This run uses the ASAP7 PDK with modified .lib files. The gates' delay, capacitance and power values were changed, so the results differ from those of the original ASAP7. The other PDK files (.lef, .gds, wire RC) are unchanged.

`src/rtl/id_stage_pkg.sv`:
```
// Shared decode definitions for the instruction-decode stage: command codes,
// instruction modes, condition codes, status-register bit positions and the ID/EX payload.
package id_stage_pkg;

    localparam int unsigned XLEN     = 32;
    localparam int unsigned REG_AW   = 4;
    localparam int unsigned NUM_REGS = 15;
    localparam logic [REG_AW-1:0] PC_REG = 4'd15;

    localparam int unsigned SR_V = 0;
    localparam int unsigned SR_C = 1;
    localparam int unsigned SR_Z = 2;
    localparam int unsigned SR_N = 3;

    typedef enum logic [3:0] {
        EXE_NOP = 4'b0000, EXE_MOV = 4'b0001, EXE_ADD = 4'b0010, EXE_ADC = 4'b0011,
        EXE_SUB = 4'b0100, EXE_SBC = 4'b0101, EXE_AND = 4'b0110, EXE_ORR = 4'b0111,
        EXE_EOR = 4'b1000, EXE_MVN = 4'b1001
    } exe_cmd_e;

    typedef enum logic [1:0] {
        MODE_ARITH = 2'b00, MODE_MEM = 2'b01, MODE_BRANCH = 2'b10, MODE_RSVD = 2'b11
    } mode_e;

    typedef enum logic [3:0] {
        COND_EQ = 4'd0,  COND_NE = 4'd1,  COND_CS = 4'd2,  COND_CC = 4'd3,
        COND_MI = 4'd4,  COND_PL = 4'd5,  COND_VS = 4'd6,  COND_VC = 4'd7,
        COND_HI = 4'd8,  COND_LS = 4'd9,  COND_GE = 4'd10, COND_LT = 4'd11,
        COND_GT = 4'd12, COND_LE = 4'd13, COND_AL = 4'd14, COND_NV = 4'd15
    } cond_e;

    localparam logic [3:0] OPC_AND = 4'b0000;
    localparam logic [3:0] OPC_EOR = 4'b0001;
    localparam logic [3:0] OPC_SUB = 4'b0010;
    localparam logic [3:0] OPC_ADD = 4'b0100;
    localparam logic [3:0] OPC_ADC = 4'b0101;
    localparam logic [3:0] OPC_SBC = 4'b0110;
    localparam logic [3:0] OPC_TST = 4'b1000;
    localparam logic [3:0] OPC_CMP = 4'b1010;
    localparam logic [3:0] OPC_ORR = 4'b1100;
    localparam logic [3:0] OPC_MOV = 4'b1101;
    localparam logic [3:0] OPC_MVN = 4'b1111;

    typedef struct packed {
        logic [XLEN-1:0]   pc;
        logic [XLEN-1:0]   val_rn;
        logic [XLEN-1:0]   val_rm;
        logic [REG_AW-1:0] dest;
        exe_cmd_e          exe_cmd;
        logic              mem_r_en;
        logic              mem_w_en;
        logic              wb_en;
        logic              s;
        logic              b;
        logic              imm;
        logic [11:0]       shift_operand;
        logic [23:0]       signed_imm_24;
        logic              carry;
    } id_ex_t;

    // Evaluate a condition field against the {N,Z,C,V} status flags.
    function automatic logic cond_pass(input cond_e cond, input logic [3:0] sr);
        logic n, z, c, v, pass;
        n = sr[SR_N];
        z = sr[SR_Z];
        c = sr[SR_C];
        v = sr[SR_V];
        pass = 1'b0;
        case (cond)
            COND_EQ: pass = z;
            COND_NE: pass = !z;
            COND_CS: pass = c;
            COND_CC: pass = !c;
            COND_MI: pass = n;
            COND_PL: pass = !n;
            COND_VS: pass = v;
            COND_VC: pass = !v;
            COND_HI: pass = c && !z;
            COND_LS: pass = !c || z;
            COND_GE: pass = (n == v);
            COND_LT: pass = (n != v);
            COND_GT: pass = !z && (n == v);
            COND_LE: pass = z || (n != v);
            COND_AL: pass = 1'b1;
            COND_NV: pass = 1'b0;
            default: pass = 1'b0;
        endcase
        return pass;
    endfunction

endpackage

```
`src/rtl/id_stage_register_file.sv`:
```
// 15x32 general register file: one write port, two read ports with write-through
// bypass; address 15 reads back the PC+4 value instead of storage.
module id_stage_register_file
    import id_stage_pkg::*;
(
    input  logic              clk,
    input  logic              rst,
    input  logic              wr_en,
    input  logic [REG_AW-1:0] wr_addr,
    input  logic [XLEN-1:0]   wr_data,
    input  logic [XLEN-1:0]   pc_plus_four,
    input  logic [REG_AW-1:0] rd_addr_a,
    input  logic [REG_AW-1:0] rd_addr_b,
    output logic [XLEN-1:0]   rd_data_a_c,
    output logic [XLEN-1:0]   rd_data_b_c
);

    logic [XLEN-1:0] regs_q [NUM_REGS];
    logic [XLEN-1:0] regs_d [NUM_REGS];
    logic            wr_hit;

    assign wr_hit = wr_en && (wr_addr != PC_REG);

    always_comb begin
        regs_d = regs_q;
        if (wr_hit) begin
            regs_d[wr_addr] = wr_data;
        end
    end

    always_ff @(posedge clk) begin
        if (rst) begin
            regs_q <= '{default: '0};
        end else begin
            regs_q <= regs_d;
        end
    end

    // R15 is the PC; otherwise a same-cycle write to the read address is forwarded.
    assign rd_data_a_c = (rd_addr_a == PC_REG)              ? pc_plus_four :
                         (wr_hit && (wr_addr == rd_addr_a)) ? wr_data      :
                                                              regs_q[rd_addr_a];
    assign rd_data_b_c = (rd_addr_b == PC_REG)              ? pc_plus_four :
                         (wr_hit && (wr_addr == rd_addr_b)) ? wr_data      :
                                                              regs_q[rd_addr_b];

endmodule

```
`src/rtl/id_stage.sv`:
```
// Instruction decode stage: field decode, condition check, register read and
// the ID/EX pipeline register with freeze/flush/hazard handling.
module id_stage
    import id_stage_pkg::*;
(
    input  logic              clk,
    input  logic              rst,
    input  logic [XLEN-1:0]   instruction_in,
    input  logic [XLEN-1:0]   pc_plus_four_in,
    input  logic              freeze_in,
    input  logic              flush_in,
    input  logic              hazard_in,
    input  logic [3:0]        sr_in,
    input  logic              wb_en_in,
    input  logic [REG_AW-1:0] wb_dest_in,
    input  logic [XLEN-1:0]   wb_value_in,
    output logic [REG_AW-1:0] src1_out,
    output logic [REG_AW-1:0] src2_out,
    output logic              two_src_out,
    output logic [XLEN-1:0]   pc_out,
    output logic [XLEN-1:0]   val_rn_out,
    output logic [XLEN-1:0]   val_rm_out,
    output logic [REG_AW-1:0] dest_out,
    output logic [3:0]        exe_cmd_out,
    output logic              mem_r_en_out,
    output logic              mem_w_en_out,
    output logic              wb_en_out,
    output logic              s_out,
    output logic              b_out,
    output logic              imm_out,
    output logic [11:0]       shift_operand_out,
    output logic [23:0]       signed_imm_24_out,
    output logic              carry_out
);

    cond_e             cond;
    mode_e             mode;
    logic              i_bit;
    logic [3:0]        opcode;
    logic              s_bit;
    logic [REG_AW-1:0] rn;
    logic [REG_AW-1:0] rd;
    logic [REG_AW-1:0] rm;
    logic              is_str;
    logic              cond_ok;
    logic [XLEN-1:0]   val_rn_c;
    logic [XLEN-1:0]   val_rm_c;
    id_ex_t            dec;
    id_ex_t            id_ex_d;
    id_ex_t            id_ex_q;

    assign cond    = cond_e'(instruction_in[31:28]);
    assign mode    = mode_e'(instruction_in[27:26]);
    assign i_bit   = instruction_in[25];
    assign opcode  = instruction_in[24:21];
    assign s_bit   = instruction_in[20];
    assign rn      = instruction_in[19:16];
    assign rd      = instruction_in[15:12];
    assign rm      = instruction_in[3:0];
    assign is_str  = (mode == MODE_MEM) && !s_bit;
    assign cond_ok = cond_pass(cond, sr_in);

    assign src1_out    = rn;
    assign src2_out    = is_str ? rd : rm;
    assign two_src_out = ((mode == MODE_ARITH) && !i_bit) || is_str;

    id_stage_register_file u_register_file (
        .clk          (clk),
        .rst          (rst),
        .wr_en        (wb_en_in),
        .wr_addr      (wb_dest_in),
        .wr_data      (wb_value_in),
        .pc_plus_four (pc_plus_four_in),
        .rd_addr_a    (src1_out),
        .rd_addr_b    (src2_out),
        .rd_data_a_c  (val_rn_c),
        .rd_data_b_c  (val_rm_c)
    );

    // Decode; s follows the S bit only for data-processing instructions.
    always_comb begin
        dec               = '0;
        dec.pc            = pc_plus_four_in;
        dec.val_rn        = val_rn_c;
        dec.val_rm        = val_rm_c;
        dec.dest          = rd;
        dec.imm           = i_bit;
        dec.shift_operand = instruction_in[11:0];
        dec.signed_imm_24 = instruction_in[23:0];
        dec.carry         = sr_in[SR_C];
        case (mode)
            MODE_ARITH: begin
                dec.wb_en = 1'b1;
                dec.s     = s_bit;
                case (opcode)
                    OPC_MOV: dec.exe_cmd = EXE_MOV;
                    OPC_MVN: dec.exe_cmd = EXE_MVN;
                    OPC_ADD: dec.exe_cmd = EXE_ADD;
                    OPC_ADC: dec.exe_cmd = EXE_ADC;
                    OPC_SUB: dec.exe_cmd = EXE_SUB;
                    OPC_SBC: dec.exe_cmd = EXE_SBC;
                    OPC_AND: dec.exe_cmd = EXE_AND;
                    OPC_ORR: dec.exe_cmd = EXE_ORR;
                    OPC_EOR: dec.exe_cmd = EXE_EOR;
                    OPC_CMP: begin
                        dec.exe_cmd = EXE_SUB;
                        dec.wb_en   = 1'b0;
                        dec.s       = 1'b1;
                    end
                    OPC_TST: begin
                        dec.exe_cmd = EXE_AND;
                        dec.wb_en   = 1'b0;
                        dec.s       = 1'b1;
                    end
                    default: dec.exe_cmd = EXE_NOP;
                endcase
            end
            MODE_MEM: begin
                dec.exe_cmd  = EXE_ADD;
                dec.mem_r_en = s_bit;
                dec.wb_en    = s_bit;
                dec.mem_w_en = !s_bit;
            end
            MODE_BRANCH: dec.b = 1'b1;
            default: ;
        endcase
        if (!cond_ok || hazard_in) begin
            dec.wb_en    = 1'b0;
            dec.mem_r_en = 1'b0;
            dec.mem_w_en = 1'b0;
            dec.b        = 1'b0;
            dec.s        = 1'b0;
        end
    end

    always_comb begin
        id_ex_d = id_ex_q;
        if (freeze_in) begin
            id_ex_d = id_ex_q;
        end else if (flush_in) begin
            id_ex_d = '0;
        end else begin
            id_ex_d = dec;
        end
    end

    always_ff @(posedge clk) begin
        if (rst) begin
            id_ex_q <= '0;
        end else begin
            id_ex_q <= id_ex_d;
        end
    end

    assign pc_out            = id_ex_q.pc;
    assign val_rn_out        = id_ex_q.val_rn;
    assign val_rm_out        = id_ex_q.val_rm;
    assign dest_out          = id_ex_q.dest;
    assign exe_cmd_out       = id_ex_q.exe_cmd;
    assign mem_r_en_out      = id_ex_q.mem_r_en;
    assign mem_w_en_out      = id_ex_q.mem_w_en;
    assign wb_en_out         = id_ex_q.wb_en;
    assign s_out             = id_ex_q.s;
    assign b_out             = id_ex_q.b;
    assign imm_out           = id_ex_q.imm;
    assign shift_operand_out = id_ex_q.shift_operand;
    assign signed_imm_24_out = id_ex_q.signed_imm_24;
    assign carry_out         = id_ex_q.carry;

endmodule

```
`config.mk`:
```
export PLATFORM = asap7
export DESIGN_NAME = id_stage
export DESIGN_NICKNAME = d
export VERILOG_FILES = /design/src/rtl/id_stage_pkg.sv /design/src/rtl/id_stage_register_file.sv /design/src/rtl/id_stage.sv
export SDC_FILE = /design/constraint.sdc
export NUM_CORES = 2
export LEC_CHECK = 0
export BUFFER_PORTS_ARGS = -buffer_cell BUFx2_ASAP7_75t_R
export CAP_MARGIN = 20
export CORE_AREA = 2 2 33.5 33.7
export CORNER = WC
export DETAILED_ROUTE_END_ITERATION = 12
export DIE_AREA = 0 0 35.5 35.7
export PLACE_DENSITY = 0.74
export SETUP_SLACK_MARGIN = 10.0
export SYNTH_ARGS = -nofsm -noshare
export SYNTH_HDL_FRONTEND = slang
export SYNTH_SLANG_ARGS = --single-unit
export WC_NLDM_LIB_FILES = /design/modified/asap7sc7p5t_AO_RVT_SS_nldm_211120.lib /design/modified/asap7sc7p5t_INVBUF_RVT_SS_nldm_220122.lib /design/modified/asap7sc7p5t_OA_RVT_SS_nldm_211120.lib /design/modified/asap7sc7p5t_SIMPLE_RVT_SS_nldm_211120.lib /design/modified/asap7sc7p5t_SEQ_RVT_SS_nldm_220123.lib
```
`constraint.sdc`:
```
# times in ps, capacitances in fF
create_clock -name clk -period 923 [get_ports clk]
set_input_delay 46.15 -clock clk [delete_from_list [all_inputs] [get_ports clk]]
set_output_delay 46.15 -clock clk [all_outputs]
set_load 2 [all_outputs]
```
`asap7_excerpts/config.mk`:
```
# From asap7/config.mk (excerpt)
# The design's config.mk overrides what is set with ?=.
export DONT_USE_CELLS          = *x1p*_ASAP7* *xp*_ASAP7*
export DONT_USE_CELLS          += SDF* ICG*
export IO_PLACER_H             ?= M4
export IO_PLACER_V             ?= M5
export PLACE_DENSITY ?= 0.60
export MIN_ROUTING_LAYER       ?= M2
export MIN_CLK_ROUTING_LAYER   ?= M4
export MAX_ROUTING_LAYER       ?= M7
```
`asap7_excerpts/tech.lef`:
```
# From asap7/lef/asap7_tech_1x_201209.lef (excerpt)
LAYER M1
  TYPE ROUTING ;
  DIRECTION VERTICAL ;
  PITCH 0.036 ;
  WIDTH 0.018 ;
END M1
LAYER M2
  TYPE ROUTING ;
  DIRECTION HORIZONTAL ;
  WIDTH 0.018 ;
  PITCH 0.045 0.036 ;
END M2
LAYER M3
  TYPE ROUTING ;
  DIRECTION VERTICAL ;
  PITCH 0.036 ;
  WIDTH 0.018 ;
END M3
LAYER M4
  TYPE ROUTING ;
  DIRECTION HORIZONTAL ;
  PITCH 0.048 ;
  WIDTH 0.024 ;
END M4
LAYER M5
  TYPE ROUTING ;
  DIRECTION VERTICAL ;
  PITCH 0.048 ;
  WIDTH 0.024 ;
END M5
LAYER M6
  TYPE ROUTING ;
  DIRECTION HORIZONTAL ;
  PITCH 0.064 ;
  WIDTH 0.032 ;
END M6
LAYER M7
  TYPE ROUTING ;
  DIRECTION VERTICAL ;
  PITCH 0.064 ;
  WIDTH 0.032 ;
  TYPE ROUTING ;
  DIRECTION VERTICAL ;
END M7
# From asap7/lef/asap7sc7p5t_28_R_1x_220121a.lef (excerpt)
SITE asap7sc7p5t
  CLASS CORE ;
  SIZE 0.054 BY 0.270 ;
END asap7sc7p5t
```
`asap7_excerpts/setRC.tcl`:
```
# From asap7/setRC.tcl (excerpt)
# kohm/um and fF/um, for estimates until the routed wires are extracted.
set_layer_rc -layer M2 -resistance 4.62311E-02 -capacitance 1.84542E-01
set_layer_rc -layer M3 -resistance 3.63251E-02 -capacitance 1.53955E-01
set_layer_rc -layer M4 -resistance 2.03083E-02 -capacitance 1.89434E-01
set_layer_rc -layer M5 -resistance 1.93005E-02 -capacitance 1.71593E-01
set_layer_rc -layer M6 -resistance 1.18619E-02 -capacitance 1.76146E-01
set_layer_rc -layer M7 -resistance 1.25311E-02 -capacitance 1.47030E-01
set_wire_rc -signal -resistance 3.23151E-02 -capacitance 1.73323E-01
set_wire_rc -clock -resistance 5.13971E-02 -capacitance 1.44549E-01
```
`asap7_excerpts/modified/cells.lib`:
```
/* modified .lib: these are not the original PDK's values */
/* An excerpt, not the whole library; the values are the modified ones that the flow read. It holds,
   for a selection of cell families, the type with the most instances after synthesis. It also
   covers part of the worst setup path after synthesis. Some of that path's arcs have their delay
   table, with only the index points near the path's slews and loads. Of an arc's conditions, only
   those that set its delay on the path are kept. Further tables are examples, with their first few
   index points only. All files have the units and conditions of the first. Other cells, attributes
   and tables are omitted. */
/* /design/modified/asap7sc7p5t_AO_RVT_SS_nldm_211120.lib (modified) */
library (asap7sc7p5t_AO_RVT_SS_nldm_211120) {
  delay_model : table_lookup;
  capacitive_load_unit (1,ff);
  leakage_power_unit : "1pW";
  time_unit : "1ps";
  voltage_unit : "1V";
  input_threshold_pct_fall : 50;
  input_threshold_pct_rise : 50;
  nom_voltage : 0.63;
  output_threshold_pct_fall : 50;
  output_threshold_pct_rise : 50;
  slew_lower_threshold_pct_fall : 10;
  slew_lower_threshold_pct_rise : 10;
  slew_upper_threshold_pct_fall : 90;
  slew_upper_threshold_pct_rise : 90;
  lu_table_template (delay_template_7x7_x1) {
    variable_1 : input_net_transition;
    variable_2 : total_output_net_capacitance;
  }
  cell (AO21x1_ASAP7_75t_R) {
    area : 0.08748;
    leakage_power () {
      value : 3095.41;
    }
    pin (Y) {
      direction : output;
      function : "(A1 * A2) + (B)";
      max_capacitance : 46.08;
      timing () {
        related_pin : "A1";
        timing_sense : positive_unate;
        timing_type : combinational;
        cell_rise (delay_template_7x7_x1) {
          index_1 ("5, 10");
          index_2 ("0.72, 1.44, 2.88");
          values ( \
            "35.3238, 42.8404, 56.6891", \
            "37.1314, 44.6525, 58.4991" \
          );
        }
      }
    }
    pin (A1) {
      direction : input;
      capacitance : 0.514506;
    }
    pin (A2) {
      direction : input;
      capacitance : 0.528252;
    }
    pin (B) {
      direction : input;
      capacitance : 0.529141;
    }
  }
}
/* /design/modified/asap7sc7p5t_INVBUF_RVT_SS_nldm_220122.lib (modified) */
library (asap7sc7p5t_INVBUF_RVT_SS_nldm_211120) {
  lu_table_template (delay_template_7x7_x1) {
    variable_1 : input_net_transition;
    variable_2 : total_output_net_capacitance;
  }
  cell (BUFx2_ASAP7_75t_R) {
    area : 0.0729;
    leakage_power () {
      value : 2960.86;
    }
    pin (Y) {
      direction : output;
      function : "A";
      max_capacitance : 92.16;
      timing () {
        related_pin : "A";
        timing_sense : positive_unate;
        timing_type : combinational;
        cell_rise (delay_template_7x7_x1) {
          index_1 ("5, 10");
          index_2 ("1.44, 2.88");
          values ( \
            "24.8952, 30.2989", \
            "26.8303, 32.2581" \
          );
        }
      }
    }
    pin (A) {
      direction : input;
      capacitance : 0.5065;
    }
  }
  cell (INVx1_ASAP7_75t_R) {
    area : 0.04374;
    leakage_power () {
      value : 1562.82;
    }
    pin (Y) {
      direction : output;
      function : "!A";
      max_capacitance : 46.08;
      timing () {
        related_pin : "A";
        timing_sense : negative_unate;
        timing_type : combinational;
        cell_rise (delay_template_7x7_x1) {
          index_1 ("5, 10, 20");
          index_2 ("0.72, 1.44, 2.88");
          values ( \
            "12.6188, 18.5716, 30.3259", \
            "14.866, 20.8599, 32.6277", \
            "19.3167, 25.4366, 37.2308" \
          );
        }
      }
    }
    pin (A) {
      direction : input;
      capacitance : 0.821848;
    }
  }
}
/* /design/modified/asap7sc7p5t_OA_RVT_SS_nldm_211120.lib (modified) */
library (asap7sc7p5t_OA_RVT_SS_nldm_211120) {
  lu_table_template (delay_template_7x7_x1) {
    variable_1 : input_net_transition;
    variable_2 : total_output_net_capacitance;
  }
  power_lut_template (power_template_7x7_x1) {
    variable_1 : input_transition_time;
    variable_2 : total_output_net_capacitance;
  }
  cell (OA211x2_ASAP7_75t_R) {
    area : 0.11664;
    leakage_power () {
      value : 3142.61;
    }
    pin (Y) {
      direction : output;
      function : "(A1 * B * C) + (A2 * B * C)";
      max_capacitance : 92.16;
      timing () {
        related_pin : "C";
        timing_sense : positive_unate;
        timing_type : combinational;
        when : "(A1 * A2 * B)";
        cell_fall (delay_template_7x7_x1) {
          index_1 ("10, 20, 40");
          index_2 ("1.44, 2.88");
          values ( \
            "85.9027, 95.3881", \
            "90.9863, 100.487", \
            "102.195, 111.642" \
          );
        }
      }
      internal_power () {
        related_pin : "C";
        when : "(!A1 * A2 * B)";
        rise_power (power_template_7x7_x1) {
          index_1 ("5, 10, 20");
          index_2 ("1.44, 2.88");
          values ( \
            "0.1269, 0.130225", \
            "0.126303, 0.129638", \
            "0.125252, 0.128852" \
          );
        }
      }
    }
    pin (A1) {
      direction : input;
      capacitance : 0.606374;
    }
    pin (A2) {
      direction : input;
      capacitance : 0.64508;
    }
    pin (B) {
      direction : input;
      capacitance : 0.489022;
    }
    pin (C) {
      direction : input;
      capacitance : 0.502709;
    }
  }
  cell (OA21x2_ASAP7_75t_R) {
    area : 0.10206;
    pin (Y) {
      direction : output;
      function : "(A1 * B) + (A2 * B)";
      max_capacitance : 92.16;
      timing () {
        related_pin : "A2";
        timing_sense : positive_unate;
        timing_type : combinational;
        cell_fall (delay_template_7x7_x1) {
          index_1 ("20, 40, 80");
          index_2 ("1.44, 2.88");
          values ( \
            "60.7733, 68.7751", \
            "70.1383, 78.0999", \
            "85.8125, 94.0733" \
          );
        }
      }
    }
    pin (A1) {
      direction : input;
      capacitance : 0.687427;
    }
    pin (A2) {
      direction : input;
      capacitance : 0.727518;
    }
    pin (B) {
      direction : input;
      capacitance : 0.712355;
    }
  }
}
/* /design/modified/asap7sc7p5t_SIMPLE_RVT_SS_nldm_211120.lib (modified) */
library (asap7sc7p5t_SIMPLE_RVT_SS_nldm_211120) {
  lu_table_template (delay_template_7x7_x1) {
    variable_1 : input_net_transition;
    variable_2 : total_output_net_capacitance;
  }
  power_lut_template (power_template_7x7_x1) {
    variable_1 : input_transition_time;
    variable_2 : total_output_net_capacitance;
  }
  cell (AND2x2_ASAP7_75t_R) {
    area : 0.08748;
    leakage_power () {
      value : 3794.21;
    }
    pin (Y) {
      direction : output;
      function : "(A * B)";
      max_capacitance : 92.16;
      timing () {
        related_pin : "A";
        timing_sense : positive_unate;
        timing_type : combinational;
        cell_rise (delay_template_7x7_x1) {
          index_1 ("5, 10, 20");
          index_2 ("1.44, 2.88, 5.76");
          values ( \
            "30.5981, 36.7334, 47.5394", \
            "32.14, 38.2723, 49.0859", \
            "34.9727, 41.0858, 51.8961" \
          );
        }
      }
    }
    pin (A) {
      direction : input;
      capacitance : 0.635444;
    }
    pin (B) {
      direction : input;
      capacitance : 0.696351;
    }
  }
  cell (NAND2x1_ASAP7_75t_R) {
    area : 0.08748;
    leakage_power () {
      value : 1591.04;
    }
    pin (Y) {
      direction : output;
      function : "(!A) + (!B)";
      max_capacitance : 46.08;
      timing () {
        related_pin : "A";
        timing_sense : negative_unate;
        timing_type : combinational;
        cell_fall (delay_template_7x7_x1) {
          index_1 ("80, 160");
          index_2 ("0.72, 1.44");
          values ( \
            "30.7899, 37.9446", \
            "38.1077, 48.3615" \
          );
        }
      }
      internal_power () {
        related_pin : "B";
        rise_power (power_template_7x7_x1) {
          index_1 ("5, 10, 20");
          index_2 ("0.72, 1.44, 2.88");
          values ( \
            "0.116125, 0.119758, 0.1224", \
            "0.111356, 0.115904, 0.119054", \
            "0.107653, 0.110106, 0.114698" \
          );
        }
      }
    }
    pin (A) {
      direction : input;
      capacitance : 0.906401;
    }
    pin (B) {
      direction : input;
      capacitance : 0.905955;
    }
  }
  cell (NOR2x1_ASAP7_75t_R) {
    area : 0.08748;
    leakage_power () {
      value : 3787.08;
    }
    pin (Y) {
      direction : output;
      function : "(!A * !B)";
      max_capacitance : 46.08;
      timing () {
        related_pin : "A";
        timing_sense : negative_unate;
        timing_type : combinational;
        cell_rise (delay_template_7x7_x1) {
          index_1 ("5, 10, 20");
          index_2 ("0.72, 1.44, 2.88");
          values ( \
            "21.3354, 28.45, 42.5241", \
            "23.8325, 30.9999, 45.1318", \
            "28.1554, 35.3764, 49.5942" \
          );
        }
      }
    }
    pin (A) {
      direction : input;
      capacitance : 1.21286;
    }
    pin (B) {
      direction : input;
      capacitance : 1.23279;
    }
  }
  cell (OR3x1_ASAP7_75t_R) {
    area : 0.08748;
    leakage_power () {
      value : 1574.28;
    }
    pin (Y) {
      direction : output;
      function : "(A) + (B) + (C)";
      max_capacitance : 46.08;
      timing () {
        related_pin : "B";
        timing_sense : positive_unate;
        timing_type : combinational;
        cell_fall (delay_template_7x7_x1) {
          index_1 ("10, 20, 40");
          index_2 ("0.72, 1.44");
          values ( \
            "53.9618, 60.7997", \
            "56.5681, 63.4129", \
            "61.965, 68.8279" \
          );
        }
      }
    }
    pin (A) {
      direction : input;
      capacitance : 0.653523;
    }
    pin (B) {
      direction : input;
      capacitance : 0.607975;
    }
    pin (C) {
      direction : input;
      capacitance : 0.608595;
    }
  }
  cell (XNOR2x2_ASAP7_75t_R) {
    area : 0.16038;
    leakage_power () {
      value : 6199.12;
    }
    pin (Y) {
      direction : output;
      function : "(A * B) + (!A * !B)";
      max_capacitance : 92.16;
      timing () {
        related_pin : "A";
        timing_sense : positive_unate;
        timing_type : combinational;
        when : "B";
        cell_rise (delay_template_7x7_x1) {
          index_1 ("5, 10, 20");
          index_2 ("1.44, 2.88, 5.76");
          values ( \
            "34.804, 41.2271, 52.325", \
            "36.2484, 42.6737, 53.7728", \
            "39.0951, 45.5087, 56.6112" \
          );
        }
      }
    }
    pin (A) {
      direction : input;
      capacitance : 1.01948;
    }
    pin (B) {
      direction : input;
      capacitance : 0.970434;
    }
  }
}
/* /design/modified/asap7sc7p5t_SEQ_RVT_SS_nldm_220123.lib (modified) */
library (asap7sc7p5t_SEQ_RVT_SS_nldm_220123) {
  lu_table_template (delay_template_7x7) {
    variable_1 : input_net_transition;
    variable_2 : total_output_net_capacitance;
  }
  power_lut_template (passive_power_template_7x1) {
    variable_1 : input_transition_time;
  }
  cell (DFFHQNx1_ASAP7_75t_R) {
    area : 0.2916;
    leakage_power () {
      value : 8342.84;
    }
    pin (QN) {
      direction : output;
      function : "IQN";
      max_capacitance : 46.08;
      timing () {
        related_pin : "CLK";
        timing_sense : non_unate;
        timing_type : rising_edge;
        cell_rise (delay_template_7x7) {
          index_1 ("5, 10");
          index_2 ("1.44, 2.88, 5.76, 11.52");
          values ( \
            "140.824, 163.846, 202.691, 272.609", \
            "144.139, 167.172, 206.01, 275.934" \
          );
        }
      }
    }
    pin (CLK) {
      direction : input;
      capacitance : 0.549365;
      internal_power () {
        when : "(!D * !QN)";
        fall_power (passive_power_template_7x1) {
          index_1 ("5, 10");
          values ( \
            "0.437763, 0.435723" \
          );
        }
      }
    }
    pin (D) {
      direction : input;
      capacitance : 0.645413;
    }
    ff (IQN,IQNN) {
      clocked_on : "CLK";
      next_state : "!D";
    }
  }
}
```
Results with the modified .lib:
=== Yosys cells after proc, flatten, opt, wreduce, memory -nomap -nowiden ===
Cells that the tools add are included.

* Bits in registers: 627
* Latch bits: 0
* Bits in writable memories: 0
* Memory bits (read-only): 0
* Word-level logic and storage cells: 119
* Memories kept: 0

* Add/sub/neg operators: 0
* Multipliers: 0
* Divide/modulo/power cells: 0
* $lt $le $gt $ge: 4
* Equal/unequal tests: 34
* Shift-type cells: 0
* Muxes and demuxes: 24
* Bitwise logic cells: 3
* Reduce and logical (&&, ||, !) cells: 25

{| class="wikitable"
|+ Operators by type and width
! cell !! number
|-
| 480-bit bitwise mux || 1
|-
| 32-bit 2-to-1 mux || 9
|-
| 32-bit binary-select mux with 4-bit select || 2
|-
| 147-bit 2-to-1 mux || 1
|-
| 32-bit demux with 4-bit select || 1
|-
| 4-bit == test, second input constant || 15
|-
| 4-bit one-hot mux with 9 select lines || 1
|-
| 4-bit by 3-bit == test with 1-bit output, second input constant || 7
|-
| 1-bit one-hot mux with 16 select lines || 1
|-
| 5-bit >= comparator, second input constant || 3
|-
| 4-bit NOT with 5-bit output || 3
|-
| 4-bit by 2-bit == test with 1-bit output, second input constant || 3
|-
| 4-bit by 1-bit == test with 1-bit output, second input constant || 2
|-
| 4-bit == test || 2
|-
| 1-bit logical AND || 8
|-
| 4-bit zero test || 2
|-
| 4-bit one-hot mux with 2 select lines || 1
|-
| 1-bit zero test || 7
|-
| 2-bit OR reduction || 3
|-
| 5-bit by 1-bit less-than comparator with 1-bit output, second input constant || 1
|-
| 5-bit 2-to-1 mux || 1
|-
| 1-bit logical OR || 4
|-
| 2-bit 2-to-1 mux || 2
|-
| 4-bit 2-to-1 mux || 1
|-
| 8 further kinds || 9
|}

=== Depth between registers and ports, before layout ===
* Depth after elaboration: 10
* Mapped depth: 11
* Depth with buffers taken out: 8

=== By module ===
Synthesis repeated with hierarchy kept, for this count alone.

* Cells, all modules: 4281
* Area, all modules: 519.179 um2

{| class="wikitable"
|+ By module, submodules not included
! module !! instances !! cells each !! area an instance (um2)
|-
| id_stage_register_file || 1 || 3614 || 434.178
|-
| id_stage || 1 || 667 || 85.001
|}

=== Least setup slack after synthesis ===
OpenSTA, ideal clock, no wires.

* Kind: reg-to-reg
* Start: reg u_register_file.regs_q[126] (netlist bit)
* End: reg id_ex_q (netlist bit val_rn_out[30])
* Setup time: 20.0 ps
* Data arrival time: 635.4 ps
* Required time: 903.0 ps
* Path slack: 267.6 ps
* Stages on the path, launching flop included: 8
* Buffers on the path: 0
* Path through: DFFHQNx1 NAND2x1 OA211x2 OR3x1 OA211x2 OR3x1 OA211x2 OA21x2

* Word-level cells in the longest chain between the ends: 6

{| class="wikitable"
|+ RTL lines
! item !! RTL line !! source
|-
| from (decl) || id_stage_register_file.sv:18 || <nowiki>logic [XLEN-1:0] regs_q [NUM_REGS];</nowiki>
|-
| from (signal assigned) || id_stage_register_file.sv:35 || <nowiki>regs_q <= regs_d;</nowiki>
|-
| 32-bit binary-select mux with 4-bit select || id_stage_register_file.sv:42 || <nowiki>regs_q[rd_addr_a];</nowiki>
|-
| 32-bit 2-to-1 mux (not written as such) (2 in a row) || id_stage_register_file.sv:42 ||
|-
| 32-bit 2-to-1 mux || id_stage_register_file.sv:41 || <nowiki>(wr_hit && (wr_addr == rd_addr_a)) ? wr_data :</nowiki>
|-
| 32-bit 2-to-1 mux || id_stage_register_file.sv:40 || <nowiki>assign rd_data_a_c = (rd_addr_a == PC_REG) ? pc_plus_four :</nowiki>
|-
| 147-bit 2-to-1 mux || id_stage.sv:140 || <nowiki>end else if (flush_in) begin</nowiki>
|-
| to (signal assigned) || id_stage.sv:151 || <nowiki>id_ex_q <= id_ex_d;</nowiki>
|-
| to (decl) || id_stage.sv:50 || <nowiki>id_ex_t id_ex_q;</nowiki>
|}

Every way passes these cells. The select of a mux whose other input is x is not followed.
A chain may end at the register's enable or synchronous reset.

=== Final worst setup path ===
* Start: in instruction_in[26]
* End: reg id_ex_q (netlist bit val_rm_out[0])

* Word-level cells in the longest chain between the ends: 10
* Elaborated cells between the ends (all ways): 13
* Classes of those cells: eq/ne: 3; mux: 7; bitwise: 1; reduce/logical: 2

{| class="wikitable"
|+ RTL lines
! item !! RTL line !! source
|-
| from (decl) || id_stage.sv:8 || <nowiki>input logic [XLEN-1:0] instruction_in,</nowiki>
|-
| 2-bit by 1-bit == test with 1-bit output * || id_stage.sv:60 || <nowiki>assign is_str = (mode == MODE_MEM) && !s_bit;</nowiki>
|-
| 1-bit logical AND * || id_stage.sv:60 ||
|-
| 4-bit 2-to-1 mux * || id_stage.sv:64 || <nowiki>assign src2_out = is_str ? rd : rm;</nowiki>
|-
| 4-bit NOT with 5-bit output (not written as such) || id_stage_register_file.sv:45 || <nowiki>regs_q[rd_addr_b];</nowiki>
|-
| 32-bit binary-select mux with 4-bit select || id_stage_register_file.sv:45 ||
|-
| 32-bit 2-to-1 mux (not written as such) (2 in a row) || id_stage_register_file.sv:45 ||
|-
| 32-bit 2-to-1 mux || id_stage_register_file.sv:44 || <nowiki>(wr_hit && (wr_addr == rd_addr_b)) ? wr_data :</nowiki>
|-
| 32-bit 2-to-1 mux * || id_stage_register_file.sv:43 || <nowiki>assign rd_data_b_c = (rd_addr_b == PC_REG) ? pc_plus_four :</nowiki>
|-
| 147-bit 2-to-1 mux * || id_stage.sv:140 ||
|}

Mark *: on every way between the ends. The rest lies on a longest branch, timed or not. The select of a mux whose other input is x is not followed.

=== The excerpt's cells in the synthesized netlist ===
{| class="wikitable"
|+ Instances and area
! cell type !! number !! total area (um2)
|-
| OA211x2 || 797 || 92.962
|-
| DFFHQNx1 || 611 || 178.168
|-
| NAND2x1 || 588 || 51.438
|-
| BUFx2 || 553 || 40.314
|-
| INVx1 || 360 || 15.746
|-
| AND2x2 || 252 || 22.045
|-
| AO21x1 || 235 || 20.558
|-
| OA21x2 || 197 || 20.106
|-
| OR3x1 || 114 || 9.973
|-
| XNOR2x2 || 11 || 1.764
|-
| NOR2x1 || 4 || 0.350
|-
| types not in the excerpt (26) || 781 || 96.418
|-
| total || 4503 || 549.841
|}

=== Worst setup path after synthesis, arc by arc ===
OpenSTA, ideal clock, no wires.

* Kind: reg-to-reg
* Clock arrival at the launching flip-flop: 0.0 ps

{| class="wikitable"
|+ Arc by arc
! cell type !! timing arc !! transitions !! input slew (ps) !! output load (fF) !! arc delay (ps)
|-
| DFFHQNx1 || CLK to QN || rise to rise || 0.0 || 3.63 || 170.6
|-
| NAND2x1 || A to Y || rise to fall || 126.5 || 0.48 || 32.1
|-
| OA211x2 || B to Y || fall to fall || 31.9 || 0.61 || 87.8
|-
| OR3x1 || C to Y || fall to fall || 30.6 || 0.49 || 57.7
|-
| OA211x2 || C to Y || fall to fall || 20.7 || 0.61 || 85.9
|-
| OR3x1 || B to Y || fall to fall || 30.6 || 0.48 || 57.2
|-
| OA211x2 || B to Y || fall to fall || 20.5 || 0.73 || 82.6
|-
| OA21x2 || A2 to Y || fall to fall || 31.5 || 0.64 || 61.7
|}

* Data arrival time: 635.4 ps
* Required time: 903.0 ps
* Path slack: 267.6 ps

Results with the modified .lib:
==> metrics.txt <==
most used cell, CP=BUFx2_ASAP7_75t_R; ratio of routed vias to standard cells=about 9.5; Yosys warning total=1; sequence of cells on the critical path=BUFx2, INVx1, OR4x1, NAND2x2, INVx4, OR2x2, BUFx2, OA33x2, AND4x1, OAI21x1, BUFx2; Max transition margin=0.944%; Multi-input gate area=approximately 320 um2; number of filler instances in the final layout=~5,000; Clock Path Buffers=3; Worst VDD drop=approximately 1600 uV; area grow syn2layout=4.73%; Starting Density=55.9%; cell area after synthesis=around 550 um2; Final #Nets=around 4,600; Total Die Area=1270 um2; site row count=116; placed insts=between 4,000 and 5,000; Tightest Hold Check Type=in -> reg; gr ovfl total=0; flip-flop and latch count after synthesis=around 610; pin count of the biggest net entering global routing=around 110; non-filler cells in the finished layout=roughly 4,800; ranking of synthesized cells by area=DFFHQNx1_ASAP7_75t_R, OA211x2_ASAP7_75t_R, NAND2x1_ASAP7_75t_R, BUFx2_ASAP7_75t_R, AND2x2_ASAP7_75t_R; Vert. Die Dim=around 36 um; accumulated negative setup slack=0 ps; biggest cell delay along the critical path=between 100 and 150 ps; number of global-route vias before repair=~38,000; Max Clk Rate=about 1300 MHz; number of distinct library cell variants in the gate-level netlist after synthesis=37; post-synthesis net count=4,613; sort of element at the start of the critical path=primary input; status=finished, final reports clean; Reg clk slew, reported paths=25 ps; static leakage=approximately 13,000 nW; instance count of the mapped netlist=between 4,000 and 5,000; global router's overall resource usage=between 15 and 20%; number of clock buffers inserted by TritonCTS=38; routed length per placed instance=between 3 and 4 um; Synth area leader=DFFHQNx1_ASAP7_75t_R; count of input and output buffers=265; DRC violations left=0; worst-case setup slack after placement=about 37 ps; required time at the endpoint of the critical path=between 1000 and 1500 ps; detailed placer's ending HPWL=~11,000 um; Worst Slack Setup Final=~150 ps; mean cell area of the mapped netlist=approximately 0.12 um2; Reg2Reg Depth=7; final clock skew=between 10 and 15 ps; worst slew pin tran=approximately 320 ps; CTS Root Buffer Type=BUFx8_ASAP7_75t_R; area of the core=between 900 and 1000 um2; Antenna Nets Post-Route=0; post-synthesis sequential area ratio=between 30% and 40%; die width=around 36 um; global-route wire length before repair=between 20,000 and 25,000 um; critical path capture point type=flop; depth of the critical timing path with buffers and inverters included=11; Placer Congestion=slightly above 0.6; Tot Pwr=between 0.001 and 0.0015 W; Pins Over Slew Limit=0; fraction of the cycle the final worst path needs=between 80% and 90%; CTS tree=built; fraction of synthesized cell area taken by the top area cell type=around 32%; TritonCTS sink count=611; RSZ-0062 raised after global routing=no; Setup CP Type=in -> reg; via count=between 40,000 and 50,000; library cell with the highest instance count after synthesis=OA211x2_ASAP7_75t_R; family with the most delay on the worst path=buffers and inverters; setup-violating endpoint count in the final report=0; asr flop ratio synth=0%; CP bufs+invs=5; endpoints failing hold=0; DRT Pass-1 Iters=6; number of levels the H-tree was split into=2; # Max-Cap Violations=0; peak fanout along the critical path=17; Min Clock Period, post-route=slightly below 800 ps; Hold Path Depth=4; cell with the largest stage delay on the worst path=OA33x2_ASAP7_75t_R; fraction of final layout cells with drive strength greater than 1=approximately 46%; power density relative to cell area=between 2000 and 2500 nW/um2; Top FF cell, synth=DFFHQNx1_ASAP7_75t_R; register cell area after layout=between 150 and 200 um2; iteration-0 DRC count of the detailed router=about 1,500; leading post-synthesis cells by instance count=OA211x2_ASAP7_75t_R, DFFHQNx1_ASAP7_75t_R, NAND2x1_ASAP7_75t_R, BUFx2_ASAP7_75t_R, INVx1_ASAP7_75t_R; diode count=0; source-to-sink clock delay at the later pin of the worst-skew pair=around 150 ps; Data arrival, critical path=882 ps; Top Ports=between 200 and 300; wire length after detailed routing=17,200 um
==> worst min-delay path, delay by kind of cell <==
family,cells,cell delay [ps]
AO/OA/AOI/OAI,2,77
buffers and inverters,2,58
==> final cells by class <==
cell class / instances / area share, %
clock buffers: 59 / 2.63
inverters: 363 / 2.81
flip-flops and latches: 611 / 30.9
multi-input cells: 2973 / 54.7
well taps: 291 / 1.47
clock inverters: 9 / 0.119
repair buffers: 528 / 7.29
==> sequential cells by signal (all words and copies together), names as in the netlist <==
register                cells
b_out                       1
wb_en_out                   1
val_rn_out                 32
signed_imm_24_out          10
dest_out                    3
shift_operand_out          11
mem_w_en_out                1
val_rm_out                 32
exe_cmd_out                 4
mem_r_en_out                1
u_register_file.regs_q    480
pc_out                     32
carry_out                   1
s_out                       1
imm_out                     1
==> stage by stage <==
| stage | utilization (%) | instance area, um2 | hold slack, ps |
|---|---|---|---|
| 2_1_floorplan | - | 550 | 64.3 |
| 3_5_place_dp | 56.0 | 551 | 103 |
| 4_1_cts | 58.5 | 576 | 0.439 |
| 3_3_place_gp | 56.0 | 551 | 102 |
| 5_1_grt | 58.5 | 576 | 1.06 |
| 6_report | 58.5 | 576 | 5.31 |
==> kinds of logic (layout without fill, tap and decap cells) <==
| family | Yosys count | count (layout) | share of synthesized area [%] |
|---|---|---|---|
| AND/OR/NAND/NOR | 1313 | 1313 | 21.1 |
| AO/OA/AOI/OAI | 1647 | 1647 | 35.8 |
| buffers and inverters | 919 | 959 | 10.3 |
| flip-flops | 611 | 611 | 32.4 |
| XOR/XNOR | 13 | 13 | 0.379 |
==> final timing paths <==
path / start / end / slack [ps]
worst max-delay path: instruction_in[26] / val_rm_out[0]$_SDFFE_PP0N_ / 147
worst min-delay path: pc_plus_four_in[29] / val_rm_out[29]$_SDFFE_PP0N_ / 5
worst max register to register: u_register_file.regs_q[126]$_SDFFE_PP0P_ / val_rn_out[30]$_SDFFE_PP0N_ / 181
worst min register to register: b_out$_SDFFE_PP0N_ / b_out$_SDFFE_PP0N_ / 180
==> layer usage <==
metal | wire length [um] | track usage, % | share of wire, %
M7 | 15 | 0.123 | 0.087
M6 | 12 | 0 | 0.070
M5 | 363 | 1.96 | 2.1
M4 | 3480 | 7.64 | 20
M3 | 7750 | 29.6 | 45
M2 | 5580 | 35.9 | 32
==> layout by cell type (no fill, tap or decap), types with 60 or more instances in the layout <==
cell / n
BUFx2_ASAP7_75t_R: 449
OA33x2_ASAP7_75t_R: 60
AO22x1_ASAP7_75t_R: 79
OR2x2_ASAP7_75t_R: 65
OR3x1_ASAP7_75t_R: 114
AO21x1_ASAP7_75t_R: 234
INVx1_ASAP7_75t_R: 353
AND2x2_ASAP7_75t_R: 252
NAND2x1_ASAP7_75t_R: 588
OAI21x1_ASAP7_75t_R: 130
DFFHQNx1_ASAP7_75t_R: 611
AND3x1_ASAP7_75t_R: 230
OA21x2_ASAP7_75t_R: 197
OA211x2_ASAP7_75t_R: 797
==> power by group <==
part | internal, W | total [W] | switching [W]
combinational | 0.000130 | 0.000318 | 0.000180
clock | 0.000219 | 0.000479 | 0.000260
sequential | 0.000622 | 0.000640 | 0.0000140
==> repair_timing <==
action	4_1_cts	5_1_grt
setup buffers	0	0
hold buffers	123	0
gates resized for setup	0	0
endpoints found under the hold margin	116	0
Power figures use the tool's default switching activity.
